$ cat src/rtl/serial_framer_pkg.sv
// Shared definitions for the serial nibble framer.
//   state_t      : framer FSM state (HUNT searching for sync, LOCKED packing payload)
//   SYNC_DEFAULT : default bit-aligned sync pattern, bit 3 oldest
//   NIBBLE_W     : width of one packed nibble
package serial_framer_pkg;

    typedef enum logic {
        HUNT   = 1'b0,
        LOCKED = 1'b1
    } state_t;

    localparam logic [3:0]  SYNC_DEFAULT = 4'b1011;
    localparam int unsigned NIBBLE_W     = 4;

endpackage

$ cat src/rtl/serial_nibble_framer_fifo.sv
// Synchronous FIFO holding packed nibbles.
//   clk, rst : clock and asynchronous active-high reset
//   push/din : write request and data; ignored when full unless a pop happens too
//   pop/dout : read request and head-of-queue data (registered storage)
//   full     : DEPTH entries held
//   empty    : no entries held
module nibble_fifo #(
    parameter int unsigned WIDTH = 4,
    parameter int unsigned DEPTH = 4
) (
    input  logic             clk,
    input  logic             rst,
    input  logic             push,
    input  logic             pop,
    input  logic [WIDTH-1:0] din,
    output logic [WIDTH-1:0] dout,
    output logic             full,
    output logic             empty
);

    localparam int unsigned AW        = $clog2(DEPTH);
    localparam logic [AW:0] COUNT_MAX = (AW + 1)'(DEPTH);

    logic [WIDTH-1:0] mem [DEPTH];
    logic [AW-1:0]    wr_ptr;
    logic [AW-1:0]    rd_ptr;
    logic [AW:0]      count;
    logic             do_push;
    logic             do_pop;

    assign empty   = (count == '0);
    assign full    = (count == COUNT_MAX);
    assign do_pop  = pop && !empty;
    // A pop in the same cycle frees the slot, so a push into a full FIFO still lands.
    assign do_push = push && (!full || do_pop);
    assign dout    = mem[rd_ptr];

    always_ff @(posedge clk or posedge rst) begin
        if (rst) begin
            wr_ptr <= '0;
            rd_ptr <= '0;
            count  <= '0;
            for (int unsigned i = 0; i < DEPTH; i++) begin
                mem[i] <= '0;
            end
        end else begin
            if (do_push) begin
                mem[wr_ptr] <= din;
                wr_ptr      <= wr_ptr + 1'b1;
            end
            if (do_pop) begin
                rd_ptr <= rd_ptr + 1'b1;
            end
            case ({do_push, do_pop})
                2'b10:   count <= count + 1'b1;
                2'b01:   count <= count - 1'b1;
                default: count <= count;
            endcase
        end
    end

endmodule

$ cat src/rtl/serial_nibble_framer.sv
// Serial nibble framer: hunts for a bit-aligned sync nibble, then packs each
// following group of 4 valid bits into a nibble, buffers it in a FIFO and
// returns to hunting after FRAME_NIBBLES nibbles.
//   clk, rst   : clock and asynchronous active-high reset
//   D, d_valid : serial data bit and its qualifier
//   out_ready  : consumer accepts out_data
//   out_valid  : FIFO non-empty
//   out_data   : head nibble, bit 3 oldest
//   locked     : framer is in LOCKED
//   frame_done : one-cycle pulse after the frame's final nibble
//   overflow   : sticky, a nibble was dropped because the FIFO was full
module serial_nibble_framer
    import serial_framer_pkg::*;
#(
    parameter logic [NIBBLE_W-1:0] SYNC          = SYNC_DEFAULT,
    parameter int unsigned         FRAME_NIBBLES = 8,
    parameter int unsigned         FIFO_DEPTH    = 4
) (
    input  logic                clk,
    input  logic                rst,
    input  logic                D,
    input  logic                d_valid,
    input  logic                out_ready,
    output logic                out_valid,
    output logic [NIBBLE_W-1:0] out_data,
    output logic                locked,
    output logic                frame_done,
    output logic                overflow
);

    localparam logic [7:0] LAST_NIB = 8'(FRAME_NIBBLES - 1);

    state_t              state, state_next;
    logic [NIBBLE_W-1:0] win, win_next, win_shift;
    logic [1:0]          bit_cnt, bit_cnt_next;
    logic [7:0]          nib_cnt, nib_cnt_next;
    logic                push, pop, frame_end;
    logic                fifo_full, fifo_empty;

    assign out_valid = !fifo_empty;
    assign pop       = out_valid && out_ready;
    assign locked    = (state == LOCKED);

    always_comb begin
        state_next   = state;
        win_next     = win;
        bit_cnt_next = bit_cnt;
        nib_cnt_next = nib_cnt;
        push         = 1'b0;
        frame_end    = 1'b0;
        win_shift    = {win[NIBBLE_W-2:0], D};
        if (d_valid) begin
            win_next = win_shift;
            case (state)
                HUNT: begin
                    if (win_shift == SYNC) begin
                        state_next   = LOCKED;
                        bit_cnt_next = '0;
                        nib_cnt_next = '0;
                    end
                end
                LOCKED: begin
                    bit_cnt_next = bit_cnt + 2'd1;
                    if (bit_cnt == 2'd3) begin
                        push         = 1'b1;
                        nib_cnt_next = nib_cnt + 8'd1;
                        if (nib_cnt == LAST_NIB) begin
                            // Clearing the window forces a fresh 4-bit sync after each frame.
                            frame_end    = 1'b1;
                            state_next   = HUNT;
                            win_next     = '0;
                            nib_cnt_next = '0;
                        end
                    end
                end
                default: state_next = HUNT;
            endcase
        end
    end

    always_ff @(posedge clk or posedge rst) begin
        if (rst) begin
            state <= HUNT;
        end else begin
            state <= state_next;
        end
    end

    always_ff @(posedge clk or posedge rst) begin
        if (rst) begin
            win        <= '0;
            bit_cnt    <= '0;
            nib_cnt    <= '0;
            frame_done <= 1'b0;
            overflow   <= 1'b0;
        end else begin
            win        <= win_next;
            bit_cnt    <= bit_cnt_next;
            nib_cnt    <= nib_cnt_next;
            frame_done <= frame_end;
            if (push && fifo_full && !pop) begin
                overflow <= 1'b1;
            end
        end
    end

    nibble_fifo #(
        .WIDTH (NIBBLE_W),
        .DEPTH (FIFO_DEPTH)
    ) u_fifo (
        .clk   (clk),
        .rst   (rst),
        .push  (push),
        .pop   (pop),
        .din   (win_shift),
        .dout  (out_data),
        .full  (fifo_full),
        .empty (fifo_empty)
    );

endmodule
$ cat config.mk
export PLATFORM = asap7
export DESIGN_NAME = serial_nibble_framer
export DESIGN_NICKNAME = d
export VERILOG_FILES = /design/src/rtl/serial_framer_pkg.sv /design/src/rtl/serial_nibble_framer_fifo.sv /design/src/rtl/serial_nibble_framer.sv
export SDC_FILE = /design/constraint.sdc
export NUM_CORES = 1
export LEC_CHECK = 0
export ABC_AREA = 1
export BUFFER_PORTS_ARGS = -buffer_cell BUFx4_ASAP7_75t_R
export CAP_MARGIN = 20
export CORE_UTILIZATION = 43
export CORNER = BC
export DETAILED_ROUTE_END_ITERATION = 8
export GPL_TIMING_DRIVEN = 0
export SLEW_MARGIN = 15
export SYNTH_ARGS = -nofsm -noshare
export SYNTH_HDL_FRONTEND = slang
export SYNTH_HIERARCHICAL = 1
export SYNTH_MINIMUM_KEEP_SIZE = 0
export SYNTH_SLANG_ARGS = --single-unit
$ cat constraint.sdc
# times in ps, capacitances in fF
create_clock -name clk -period 485 [get_ports clk]
set_input_delay 72.75 -clock clk [delete_from_list [all_inputs] [get_ports clk]]
set_output_delay 72.75 -clock clk [all_outputs]
set_load 5 [all_outputs]
Yosys cells after proc, flatten, opt, wreduce, memory -nomap -nowiden. Cells that the tools add are included.

Register bits: 39. Output and inout bits: 8. Input bits: 5. Logic and storage cells: 74.

Reductions and logical operators: 14. Multiplexer cells: 27. Bitwise logic cells: 3. Order comparisons: 3. Equality and inequality tests: 8. Add/subtract/negate cells: 6.

Operators with widths (number): 8-bit 2-to-1 mux (3); 16-bit bitwise mux (1); 8-bit case mux with 2 select lines (1); 4-bit 2-to-1 mux (3); 1-bit 2-to-1 mux (10); 3-bit 2-to-1 mux (3); 8-bit by 1-bit adder with 8-bit output (second input constant) (1); 4-bit binary-select mux with 2-bit select (1); 4-bit demux with 2-bit select (1); 8-bit by 3-bit == test with 1-bit output (second input constant) (1); 2-bit by 1-bit adder with 2-bit output (second input constant) (3); 3-bit >= comparator (second input constant) (2); 1-bit logical AND (6); 2-bit NOT with 3-bit output (2); 3-bit case mux with 2 select lines (1); 2-bit == test (second input constant) (2); 4-bit == test (second input constant) (1); 2-bit case mux with 2 select lines (1); 3-bit by 1-bit adder with 3-bit output (second input constant) (1); 3-bit == test (second input constant) (1); 1-bit zero test (3); 3-bit zero test (1); 3-bit by 1-bit less-than comparator with 1-bit output (second input constant) (1); 3-bit AND reduction (1); other kinds (10) (10).

Longest topological paths before layout. Gate-level depths: netlist of the first run.

Depth in word-level cells: 8. Gate-level depth with buffers: 10.

Hierarchy. Netlist of the first run, hierarchy kept.

By module, submodules not included: nibble_fifo (instances 1, cells each 118, area an instance 18.050 um^2); serial_nibble_framer (instances 1, cells each 118, area an instance 16.140 um^2).

Worst setup path after synthesis of the first run. OpenSTA, ideal clock, no wires.

Path type: reg-to-reg. Start: register u_fifo.count[0]. End: register u_fifo.count[0]. Buffers on the path: 0. Slack: 236.2 ps. Setup time: 14.7 ps. Period minus slack after synthesis: 248.8 ps. Cell stages (with the launch flop): 10. Required time: 470.3 ps. Arrival: 234.1 ps. Cell sequence: DFFASRHQNx1 -> NAND2x2 -> NOR2x1 -> INVx1 -> AND2x2 -> INVx1 -> AOI21x1 -> NAND2x1 -> AND2x2 -> XOR2x2.

Word-level cells in the longest chain between the ends: 8. Elaborated cells on any way between the ends: 14.

RTL lines: start, declared (RTL line serial_nibble_framer_fifo.sv:27) `logic [AW:0] count;`; start signal, assigned (RTL line serial_nibble_framer_fifo.sv:55) `2'b10: count <= count + 1'b1;`; start signal, assigned (RTL line serial_nibble_framer_fifo.sv:56) `2'b01: count <= count - 1'b1;`; start signal, assigned (RTL line serial_nibble_framer_fifo.sv:57) `default: count <= count;`; 3-bit zero test * (RTL line serial_nibble_framer_fifo.sv:31) `assign empty = (count == '0);`; via fifo_empty (RTL line serial_nibble_framer.sv:38) `logic fifo_full, fifo_empty;`; 1-bit zero test * (RTL line serial_nibble_framer.sv:40) `assign out_valid = !fifo_empty;`; via out_valid (RTL line serial_nibble_framer.sv:24) `output logic out_valid,`; 1-bit logical AND * (RTL line serial_nibble_framer.sv:41) `assign pop = out_valid && out_ready;`; via pop (RTL line serial_nibble_framer.sv:37) `logic push, pop, frame_end;`; 1-bit logical AND * (RTL line serial_nibble_framer_fifo.sv:33) `assign do_pop = pop && !empty;`; 1-bit logical OR (RTL line serial_nibble_framer_fifo.sv:35) `assign do_push = push && (!full || do_pop);`; 1-bit logical AND (RTL line serial_nibble_framer_fifo.sv:35); 2-bit by 1-bit == test with 1-bit output or 2-bit == test (tied branches) (RTL line serial_nibble_framer_fifo.sv:54) `case ({do_push, do_pop})`; 3-bit case mux with 2 select lines or 2-bit nonzero test (tied branches).

Mark *: on every way through the listed nets, which the timed path passes. The rest lies on a longest branch. A chain may end at the register's enable or synchronous reset.

Worst setup path in the final report of the first run.
Start: register u_fifo.rd_ptr[1]. End: output port out_data[1].

Word-level cells in the longest chain between the ends: 4.

RTL lines: start, declared (RTL line serial_nibble_framer_fifo.sv:26) `logic [AW-1:0] rd_ptr;`; start signal, assigned (RTL line serial_nibble_framer_fifo.sv:52) `rd_ptr <= rd_ptr + 1'b1;`; 2-bit NOT with 3-bit output (not written as such) (RTL line serial_nibble_framer_fifo.sv:36) `assign dout = mem[rd_ptr];`; 4-bit binary-select mux with 2-bit select (RTL line serial_nibble_framer_fifo.sv:36); 4-bit 2-to-1 mux (not written as such) (2 in series) (RTL line serial_nibble_framer_fifo.sv:36); end, declared (RTL line serial_nibble_framer.sv:25) `output logic [NIBBLE_W-1:0] out_data,`.

Every way passes these cells. The select of a mux whose other input is x is not followed.

==> run_results.csv, run 1 <==
group,metric,value,unit
clocking,postCtsSetupBuffers,0,
synthesis,share_of_the_synthesized_area_in_compound_gates_ao_oa_aoi_oai,21.1,%
sta,clock_skew,3.69,ps
hold_path,min_delay_worst_endpoint,"overflow$_DFFE_PP0P_",
critical_path,worstSetupEndpointType,"output port",
critical_path,r2r_slack,233,ps
synthesis,synth_top_cell_area_share,43.2,%
synthesis,prevailing_post_synth_register_cell,"DFFASRHQNx1",
cells_and_area,final_core_util,51.7,%
grt,first_global_vias,1900,
run,max_cap_violations,0,
critical_path,critical_path_peak_fanout,9,
sta,grt_setup_unrepaired,"no",
route,drtPass1Iterations,2,
floorplanning,die-area,119,sq um
clocking,cts_inserted_buffers,5,
sta,worst_hold_slack,37.8,ps
floorplanning,floorplan.initialDensity,44.7,%
grt,grt_util_all_layers,5.67,%
floorplanning,top_level_ports,13,
sta,count_of_pins_over_their_slew_limit,0,
sta,maxSlewHeadroom,55.5,%
pwr,power.density_cell_area,15800,nW/um^2
pwr,peakVddDrop,3.20,mV
route,m2Wirelength,219,um
cells_and_area,design.final.nets,296,
cells_and_area,flow.area_growth_from_synthesis,15.7,%
cells_and_area,fill_cells,418,
synthesis,synth-xor-area-share,3.28,%
route,detail_route.drc_violations,0,
critical_path,critical_path.n_buffers_inverters,3,
route,routed_wire_length_on_m3,255,um
route,wl_per_cell,1.42,um
floorplanning,placement_rows,32,
route,wirelength,505,um
synthesis,synth.ff_latch_count,39,
synthesis,largest_family_of_logic_cells_by_synthesized_area,"simple AND/OR/NAND/NOR gates",
critical_path,crit-reg2reg-launch,"locked$_DFFE_PP0P_",
synthesis,post_synth_num_cell_types,30,
cells_and_area,layout-drive-gt1-share,23.6,%
critical_path,startpoint_type,"flop",
route,via_count,2034,
floorplanning,die_width,10.9,um
placed_design,port_buffers,11,
cells_and_area,final-seq-area,14.8,sq um
route,drtAntennaViolNets,0,
critical_path,timing.setup.critical_path_class,"flop to output port",
critical_path,worstPathCellList,"BUFx2, INVx1, AO21x1, AO21x1, NAND2x1, BUFx4",
cells_and_area,n_antenna_cell,0,
critical_path,critical_path.top_delay_family,"buffers and inverters",
sta,timing_hold_violations_final,0,
placed_design,postPlaceCellArea,38.8,sq um
synthesis,synth.avg_cell_area,0.145,sq um
hold_path,worst_hold_path_cell_count,1,
cells_and_area,area_occupied_by_multi_input_gates,17.1,sq um
critical_path,r2r_path_end,"u_fifo/count[0]$_DFFE_PP0P_",
synthesis,synth.top_cells.by_count,"DFFASRHQNx1, NAND2x1, INVx1",
sta,timing_worst_slew_pin_value,143,ps
synthesis,yosys.area_share.simple,25.8,%
grt,grt_first_pass_wirelength,889,um
floorplanning,core_area,76.5,sq um
synthesis,postSynth.asyncResetShare,100,%
synthesis,yosysTopAreaCell,"DFFASRHQNx1",
placed_design,finalWeightedCongestion,0.518,
clocking,post_cts_resize_count,0,
pwr,static-leakage-power,19.7,nW
placed_design,detailedPlacementHpwl,380,um
synthesis,synth-warning-count,33,
synthesis,post_synth_fa_ha_maj_area_fraction,0,%
critical_path,slowest_delay,42,ps
cells_and_area,final_design_area_no_fill,39.6,sq um
synthesis,yosysSeqAreaShare,43.2,%
clocking,clock_path_buffers,2,
grt,globalRoute.totalOverflow,0,
clocking,cts-root-buf,"BUFx2",
grt,grt_max_degree,24,
critical_path,worst_ep_arrival_time,205,ps
sta,setup_viol,0,
synthesis,synth_cells,236,
outcome,run_status,"completed",
hold_path,worstHoldStart,"overflow$_DFFE_PP0P_",
route,top_signal_layer_used,"M5",
sta,fin_crit,278,ps
clocking,clkSinkCount,39,
clocking,cts_tree,"built",
clocking,cts_hold_buffers_added,0,
synthesis,synthesis.area,34.2,sq um
critical_path,setup.worst_path.start,"u_fifo/rd_ptr[1]$_DFFE_PP0P_",
clocking,clock_network_latency_to_the_later_pin_of_the_worst_skew_pair,40,ps
synthesis,most_used_standard_cell_by_instance_count_after_synthesis,"DFFASRHQNx1",
route,initialDrtViolationCount,39,
hold_path,min_path_type,"flop to flop",
route,wire_length_on_m4,20,um
critical_path,crit_path_top_delay_cell,"DFFASRHQNx1",
sta,final.period_utilization,57.3,%
clocking,cts_htree_levels,2,
route,drt-vias-per-instance,5.71,
clocking,path_clk_slew,27,ps
critical_path,rr_worst_depth,8,
sta,setup-tns-final,0,ps
sta,maxClockFrequency,3.60,GHz
critical_path,cpMostUsedCell,"AO21x1",
synthesis,synthTopCellsByArea,"DFFASRHQNx1, NAND2x1, OAI21x1",
critical_path,critPathRequiredTime,412,ps
pwr,finalPower,0.623,mW
floorplanning,dieHeight,10.9,um
## power breakdown
part           total (mW)  switching (mW)  internal [mW]
clock network      0.0743          0.0434         0.0310
registers           0.220          0.0415          0.178
logic               0.329           0.181          0.148
total               0.623           0.266          0.358
## registers in the layout, indices dropped and copies added, names as in the netlist
name           flops
u_fifo/mem        16
nib_cnt            8
u_fifo/count       3
win                3
bit_cnt            2
u_fifo/rd_ptr      2
u_fifo/wr_ptr      2
frame_done         1
locked             1
overflow           1
## cells by family after synthesis
| family | Yosys count |
|---|---|
| AND/OR/NAND/NOR | 84 |
| AO/OA/AOI/OAI | 67 |
| flip-flops | 39 |
| buffers and inverters | 37 |
| XOR/XNOR | 7 |
| other | 2 |
## worst max-delay path by stage
stage / cells past startpoint / slack [ps] / to
finish: 6 / 207 / out_data[1]
global route: 6 / 197 / out_data[1]
CTS: 6 / 205 / out_data[1]
detailed placement: 8 / 233 / u_fifo/count[0]$_DFFE_PP0P_
global placement: 8 / 232 / u_fifo/count[0]$_DFFE_PP0P_
floorplan: 9 / 236 / u_fifo/count[0]$_DFFE_PP0P_
## stage by stage
stage | worst slack (ps) | cells
2_1_floorplan | 236 | 273
3_3_place_gp | 232 | 348
3_5_place_dp | 233 | 348
4_1_cts | 205 | 356
5_1_grt | 197 | 356
6_report | 207 | 356
## layer usage
layer / global-route usage [%] / vias up
M7: 0 / -
M5: 1.42 / 0
M1: - / 822
M2: 12.8 / 1156
M4: 1.74 / 13
M3: 11.6 / 43
M6: 0 / 0
## cell usage in the layout, fill, tap and decap left out
cell type / n
AND2x2: 5
AND2x4: 1
AND3x1: 3
AND4x1: 1
AO21x1: 19
AOI21x1: 16
BUFx12: 1
BUFx2: 7
BUFx4: 11
BUFx6f: 3
DFFASRHQNx1: 39
INVx1: 26
INVx2: 2
INVx3: 2
INVx4: 3
INVx5: 1
NAND2x1: 34
NAND2x2: 5
NAND3x1: 1
NAND3x2: 2
NOR2x1: 18
NOR2x2: 6
NOR3x1: 3
OA21x2: 10
OAI21x1: 19
OAI22x1: 3
OR2x2: 1
OR2x4: 1
OR3x1: 1
OR3x2: 1
OR4x1: 1
TIEHIx1: 39
XOR2x2: 7
## final cells by class
class                      instances  share of cell area (%)
multi-input combinational        158                    43.3
tap                               64                    4.72
timing repair buffer              11                    2.84
buffer                             5                    1.47
clock buffer                       6                    1.51
sequential                        39                    37.4
inverter                          32                    4.02
tie                               39                    4.31
clock inverter                     2                   0.442
(Power assumes the default switching activity.)
==> run 2, diff against run 1 <==
- clock period: 485 -> 230 ps (I/O delays scaled with it)
==> run_results.csv, run 2 (synthesis gave the netlist of run 1 again) <==
group,metric,value,unit
outcome,run_status,"completed",
critical_path,worst_ep_arrival_time,184,ps
cells_and_area,n_antenna_cell,0,
cells_and_area,design.final.nets,304,
pwr,finalPower,1.35,mW
grt,grt_first_pass_wirelength,896,um
route,drtAntennaViolNets,0,
floorplanning,die_width,10.9,um
route,detail_route.drc_violations,0,
grt,grt_max_degree,24,
cells_and_area,largest_register_ffs,16,
critical_path,worstPathCellList,"BUFx3, INVx3, AO21x1, AO21x1, NAND2x1, BUFx4",
sta,count_of_pins_over_their_slew_limit,0,
route,wl_per_cell,1.45,um
critical_path,rr_worst_depth,11,
placed_design,pre_cts_ws,-15.3,ps
clocking,cts-root-buf,"BUFx2",
clocking,clock_path_buffers,2,
placed_design,detailedPlacementHpwl,386,um
cells_and_area,final_core_util,53.0,%
cells_and_area,layout_top_registers,"u_fifo/mem: 16 flops, nib_cnt: 8 flops",
floorplanning,die-area,119,sq um
sta,final.period_utilization,95.2,%
route,wire_length_on_m4,23,um
pwr,static-leakage-power,20.9,nW
route,via_count,2115,
sta,clock_skew,3.17,ps
cells_and_area,flow.area_growth_from_synthesis,18.7,%
critical_path,cpMostUsedCell,"AO21x1",
critical_path,slowest_delay,43,ps
critical_path,critical_path_peak_fanout,9,
cells_and_area,final-seq-area,14.8,sq um
floorplanning,dieHeight,10.9,um
run,max_cap_violations,0,
sta,timing_hold_violations_final,0,
route,initialDrtViolationCount,49,
critical_path,critical_path.n_buffers_inverters,3,
cells_and_area,fill_cells,426,
clocking,cts_tree,"built",
floorplanning,top_level_ports,13,
route,drtPass1Iterations,2,
critical_path,timing.setup.critical_path_class,"flop to output port",
cells_and_area,area_occupied_by_multi_input_gates,17.2,sq um
route,wirelength,528,um
cells_and_area,mostFrequentLayoutCells,"DFFASRHQNx1, TIEHIx1, NAND2x1, INVx1",
clocking,cts_inserted_buffers,5,
clocking,cts_htree_levels,2,
floorplanning,core_area,76.5,sq um
sta,maxClockFrequency,4.57,GHz
hold_path,worst_hold_path_cell_count,3,
route,routed_wire_length_on_m3,276,um
cells_and_area,finish.cell_count_without_fillers,364,
critical_path,r2r_slack,13,ps
critical_path,critical_path.top_delay_family,"buffers and inverters",
placed_design,port_buffers,11,
clocking,clkSinkCount,39,
sta,final_critical_path_setup_slack,11.1,ps
critical_path,startpoint_type,"flop",
critical_path,crit_path_top_delay_cell,"DFFASRHQNx1",
route,drt-vias-per-instance,5.81,
clocking,clock_network_latency_to_the_later_pin_of_the_worst_skew_pair,39,ps
critical_path,worstSetupEndpointType,"output port",
clocking,path_clk_slew,27,ps
floorplanning,placement_rows,32,
placed_design,place_inst,348,
grt,globalRoute.totalOverflow,0,
sta,fin_crit,219,ps
sta,timing_worst_slew_pin_value,145,ps
critical_path,critPathRequiredTime,196,ps
critical_path,number_of_cells_on_the_critical_path,6,
hold_path,min_path_type,"input port to flop",
pwr,peakVddDrop,6.44,mV
pwr,power.density_cell_area,33200,nW/um^2
placed_design,finalWeightedCongestion,0.495,
sta,setup_viol,0,
route,m2Wirelength,217,um
grt,grt_util_all_layers,5.78,%
sta,setup-tns-final,0,ps
grt,first_global_vias,1923,
cells_and_area,registers.top_by_ff_count,"u_fifo/mem",
sta,grt_setup_unrepaired,"no",
cells_and_area,layout-drive-gt1-share,27.3,%
sta,maxSlewHeadroom,54.6,%
floorplanning,floorplan.initialDensity,44.7,%
## run 2: cell types whose count changed in the layout (fill, tap and decap cells not counted)
cell,before,now
INVx1,26,21
AND2x4,1,2
INVx5,1,0
BUFx8,0,2
INVx4,3,4
INVx2,2,5
BUFx6f,3,5
INVx3,2,3
BUFx12,1,0
AND2x2,5,4
BUFx3,0,6
## run 2: cell type report
cell class,count,share of cell area [%]
flip-flops and latches,39,36.4
tie cells,39,4.20
well taps,64,4.60
clock inverters,1,0.216
multi-input cells,158,42.4
inverters,32,4.17
plain buffers,5,1.47
clock buffers,7,1.76
repair buffers,19,4.74
## run 2: tightest hold or removal path, delay by kind of cell
kind	cells	cell delay [ps]
buf+inv	1	19
compound gates	1	6
simple gates	1	9
## run 2: power by group
part | switching, mW | internal [mW]
combinational | 0.390 | 0.333
sequential | 0.0889 | 0.376
clock | 0.0890 | 0.0714
## run 2: per-stage QoR
| stage | cell area, sq um | hold slack (ps) |
|---|---|---|
| 6_report | 40.6 | 13.6 |
| 5_1_grt | 40.6 | 11.1 |
| 2_1_floorplan | 35.9 | 35.8 |
| 3_5_place_dp | 38.9 | 37.3 |
| 3_3_place_gp | 38.9 | 36.7 |
| 4_1_cts | 40.1 | 12.2 |
## run 2: path summary, 6_finish.rpt
kind                                         endpoint                         start
hold / removal              u_fifo/mem[4]$_DFFE_PP0P_                             D
hold reg to reg                  overflow$_DFFE_PP0P_          overflow$_DFFE_PP0P_
setup reg to reg            u_fifo/mem[3]$_DFFE_PP0P_   u_fifo/count[0]$_DFFE_PP0P_
setup / recovery                          out_data[3]  u_fifo/rd_ptr[1]$_DFFE_PP0P_
max in group asynchronous  u_fifo/mem[13]$_DFFE_PP0P_                           rst
min in group asynchronous        overflow$_DFFE_PP0P_                           rst
## run 2: timing repair
action                     in CTS  in global routing
hold endpoints to repair        3                  0
pin swaps                       0                  1
gates resized for setup         1                  3
hold buffers                    1                  0
setup buffers                   2                  5
setup endpoints to repair      24                  5
## run 2: layer usage
layer  vias up  part of all wire, %  global-route usage (%)
M1         838                    -                       -
M2        1218                   41                    12.7
M3          45                   52                    12.1
M4          14                  4.4                    1.67
M5           0                  2.1                    1.67
M6           0                    0                       0
M7           -                    0                       0
==> run 3, diff against run 2 <==
- CTS_CLUSTER_DIAMETER: default -> 20
- RECOVER_POWER: default -> 100
==> run_results.csv, run 3 (synthesis gave the netlist of run 1 again) <==
group,metric,value,unit
critical_path,r2r_slack,9,ps
route,via_count,2115,
grt,grt_max_degree,24,
grt,m3_usage,12.1,%
pwr,peakVddDrop,6.43,mV
clocking,clock_network_latency_to_the_later_pin_of_the_worst_skew_pair,39,ps
cells_and_area,largest_register_ffs,16,
clocking,clock_path_buffers,2,
hold_path,min_path_type,"input port to flop",
critical_path,crit_path_top_delay_cell,"DFFASRHQNx1",
sta,final.period_utilization,96.0,%
critical_path,worstPathCellList,"NAND2x2, NOR2x1, INVx2, AND2x4, INVx1, AOI21x1, BUFx6f, BUFx6f, NAND3x2, NOR2x1, AOI21x1",
floorplanning,top_level_ports,13,
grt,globalRoute.totalOverflow,0,
critical_path,slowest_delay,56,ps
critical_path,critPathRequiredTime,256,ps
grt,grt_first_pass_wirelength,896,um
placed_design,finalWeightedCongestion,0.495,
clocking,cts_tree,"built",
clocking,clkSinkCount,39,
floorplanning,placement_rows,32,
critical_path,worst_ep_arrival_time,247,ps
route,wl_per_cell,1.45,um
sta,timing_worst_slew_pin_value,145,ps
floorplanning,floorplan.initialDensity,44.7,%
cells_and_area,finish.cell_count_without_fillers,364,
critical_path,startpoint_type,"flop",
cells_and_area,registers.top_by_ff_count,"u_fifo/mem",
route,drtAntennaViolNets,0,
hold_path,worstHoldStart,"D",
clocking,path_clk_slew,27,ps
floorplanning,dieHeight,10.9,um
sta,worst_hold_slack,13.5,ps
route,initialDrtViolationCount,58,
sta,timing_hold_violations_final,0,
run,max_cap_violations,0,
cells_and_area,layout_top_registers,"u_fifo/mem: 16 flops, nib_cnt: 8 flops",
critical_path,critical_path_peak_fanout,8,
cells_and_area,n_antenna_cell,0,
route,detail_route.drc_violations,0,
clocking,cts-root-buf,"BUFx2",
route,drt-vias-per-instance,5.81,
sta,clock_skew,3.28,ps
placed_design,port_buffers,11,
hold_path,worst_hold_path_cell_count,3,
critical_path,timing.setup.critical_path_class,"flop to flop",
critical_path,worstSetupEndpointType,"flop",
floorplanning,die_width,10.9,um
cells_and_area,layout-drive-gt1-share,26.3,%
grt,grt_util_all_layers,5.78,%
hold_path,min_delay_worst_endpoint,"u_fifo/mem[4]$_DFFE_PP0P_",
route,routed_wire_length_on_m3,276,um
pwr,static-leakage-power,20.6,nW
grt,first_global_vias,1923,
clocking,cts_inserted_buffers,5,
route,drtPass1Iterations,2,
critical_path,rr_worst_depth,11,
floorplanning,core_area,76.5,sq um
grt,use_m2,12.7,%
placed_design,detailedPlacementHpwl,386,um
sta,grt_setup_unrepaired,"no",
clocking,cts_htree_levels,2,
sta,maxSlewHeadroom,54.8,%
route,m2Wirelength,215,um
critical_path,r2r_path_end,"u_fifo/mem[3]$_DFFE_PP0P_",
critical_path,crit-reg2reg-launch,"u_fifo/count[0]$_DFFE_PP0P_",
route,wirelength,527,um
grt,top_usage_layer,"M2",
cells_and_area,design.final.nets,304,
outcome,run_status,"completed",
grt,globalRoutem4Util,1.67,%
sta,count_of_pins_over_their_slew_limit,0,
sta,maxClockFrequency,4.53,GHz
sta,fin_crit,221,ps
pwr,power.density_cell_area,33200,nW/um^2
floorplanning,die-area,119,sq um
route,wire_length_on_m4,22,um
cells_and_area,flow.area_growth_from_synthesis,18.2,%
sta,setup_viol,0,
cells_and_area,mostFrequentLayoutCells,"DFFASRHQNx1, TIEHIx1, NAND2x1, INVx1",
placed_design,place_inst,348,
run 3: cell count changes in the layout (fill, tap and decap cells not counted):
cell / change
INVx4: -1
INVx2: -1
BUFx2: +1
INVx3: -1
INVx1: +3
BUFx6f: -1
run 3: where the power goes:
group | internal (mW) | switching [mW] | total (mW)
Sequential | 0.376 | 0.0881 | 0.464
Clock | 0.0714 | 0.0890 | 0.160
Combinational | 0.329 | 0.387 | 0.716
Total | 0.777 | 0.564 | 1.34
run 3: final cells by class:
cell class / count / area (sq um)
fillers: 426 / 36.1
multi-input cells: 158 / 17.2
flip-flops and latches: 39 / 14.8
repair buffers: 19 / 1.92
well taps: 64 / 1.87
tie cells: 39 / 1.71
inverters: 32 / 1.60
clock buffers: 7 / 0.714
plain buffers: 5 / 0.525
clock inverters: 1 / 0.0875
run 3: critical path, delay by kind of cell (launching register included):
kind	cells	cell delay [ps]
AO/OA/AOI/OAI	2	20
buffers and inverters	4	50
flip-flops	1	56
AND/OR/NAND/NOR	5	77
run 3: how the worst max path moves through the flow:
stage,depth (start not counted),endpoint,startpoint,slack [ps]
6_report,11,u_fifo/mem[3]$_DFFE_PP0P_,u_fifo/count[0]$_DFFE_PP0P_,9
5_1_grt,11,u_fifo/mem[3]$_DFFE_PP0P_,u_fifo/count[0]$_DFFE_PP0P_,2
4_1_cts,6,out_data[3],u_fifo/rd_ptr[1]$_DFFE_PP0P_,0.9
3_5_place_dp,8,u_fifo/mem[9]$_DFFE_PP0P_,locked$_DFFE_PP0P_,-15
3_3_place_gp,8,u_fifo/mem[9]$_DFFE_PP0P_,locked$_DFFE_PP0P_,-14
2_1_floorplan,9,u_fifo/count[0]$_DFFE_PP0P_,u_fifo/count[0]$_DFFE_PP0P_,-1
run 3: routing by layer:
| metal | up-vias | part of all wire, % |
|---|---|---|
| M1 | 838 | - |
| M2 | 1222 | 41 |
| M3 | 41 | 52 |
| M4 | 14 | 4.2 |
| M5 | 0 | 2.1 |
| M6 | 0 | 0 |
| M7 | - | 0 |
run 3: metrics by stage:
step / worst slack [ps] / util, % / TNS [ps] / instance area (sq um) / total power, mW
6_report: 9.09 / 52.8 / 0 / 40.4 / 1.34
5_1_grt: 2.10 / 52.8 / 0 / 40.4 / 1.39
4_1_cts: 0.907 / 52.4 / 0 / 40.1 / 1.34
3_5_place_dp: -15.3 / 50.9 / -141 / 38.9 / 1.18
3_3_place_gp: -14.5 / 50.9 / -117 / 38.9 / 1.17
2_1_floorplan: -1.41 / - / -1.41 / 35.9 / 1.07
run 3: what timing repair did:
item	4_1_cts	5_1_grt
setup buffers	2	5
setup endpoints to repair	24	5
gates resized for setup	1	3
hold buffers	1	0
pin swaps	0	1
hold endpoints to repair	3	0
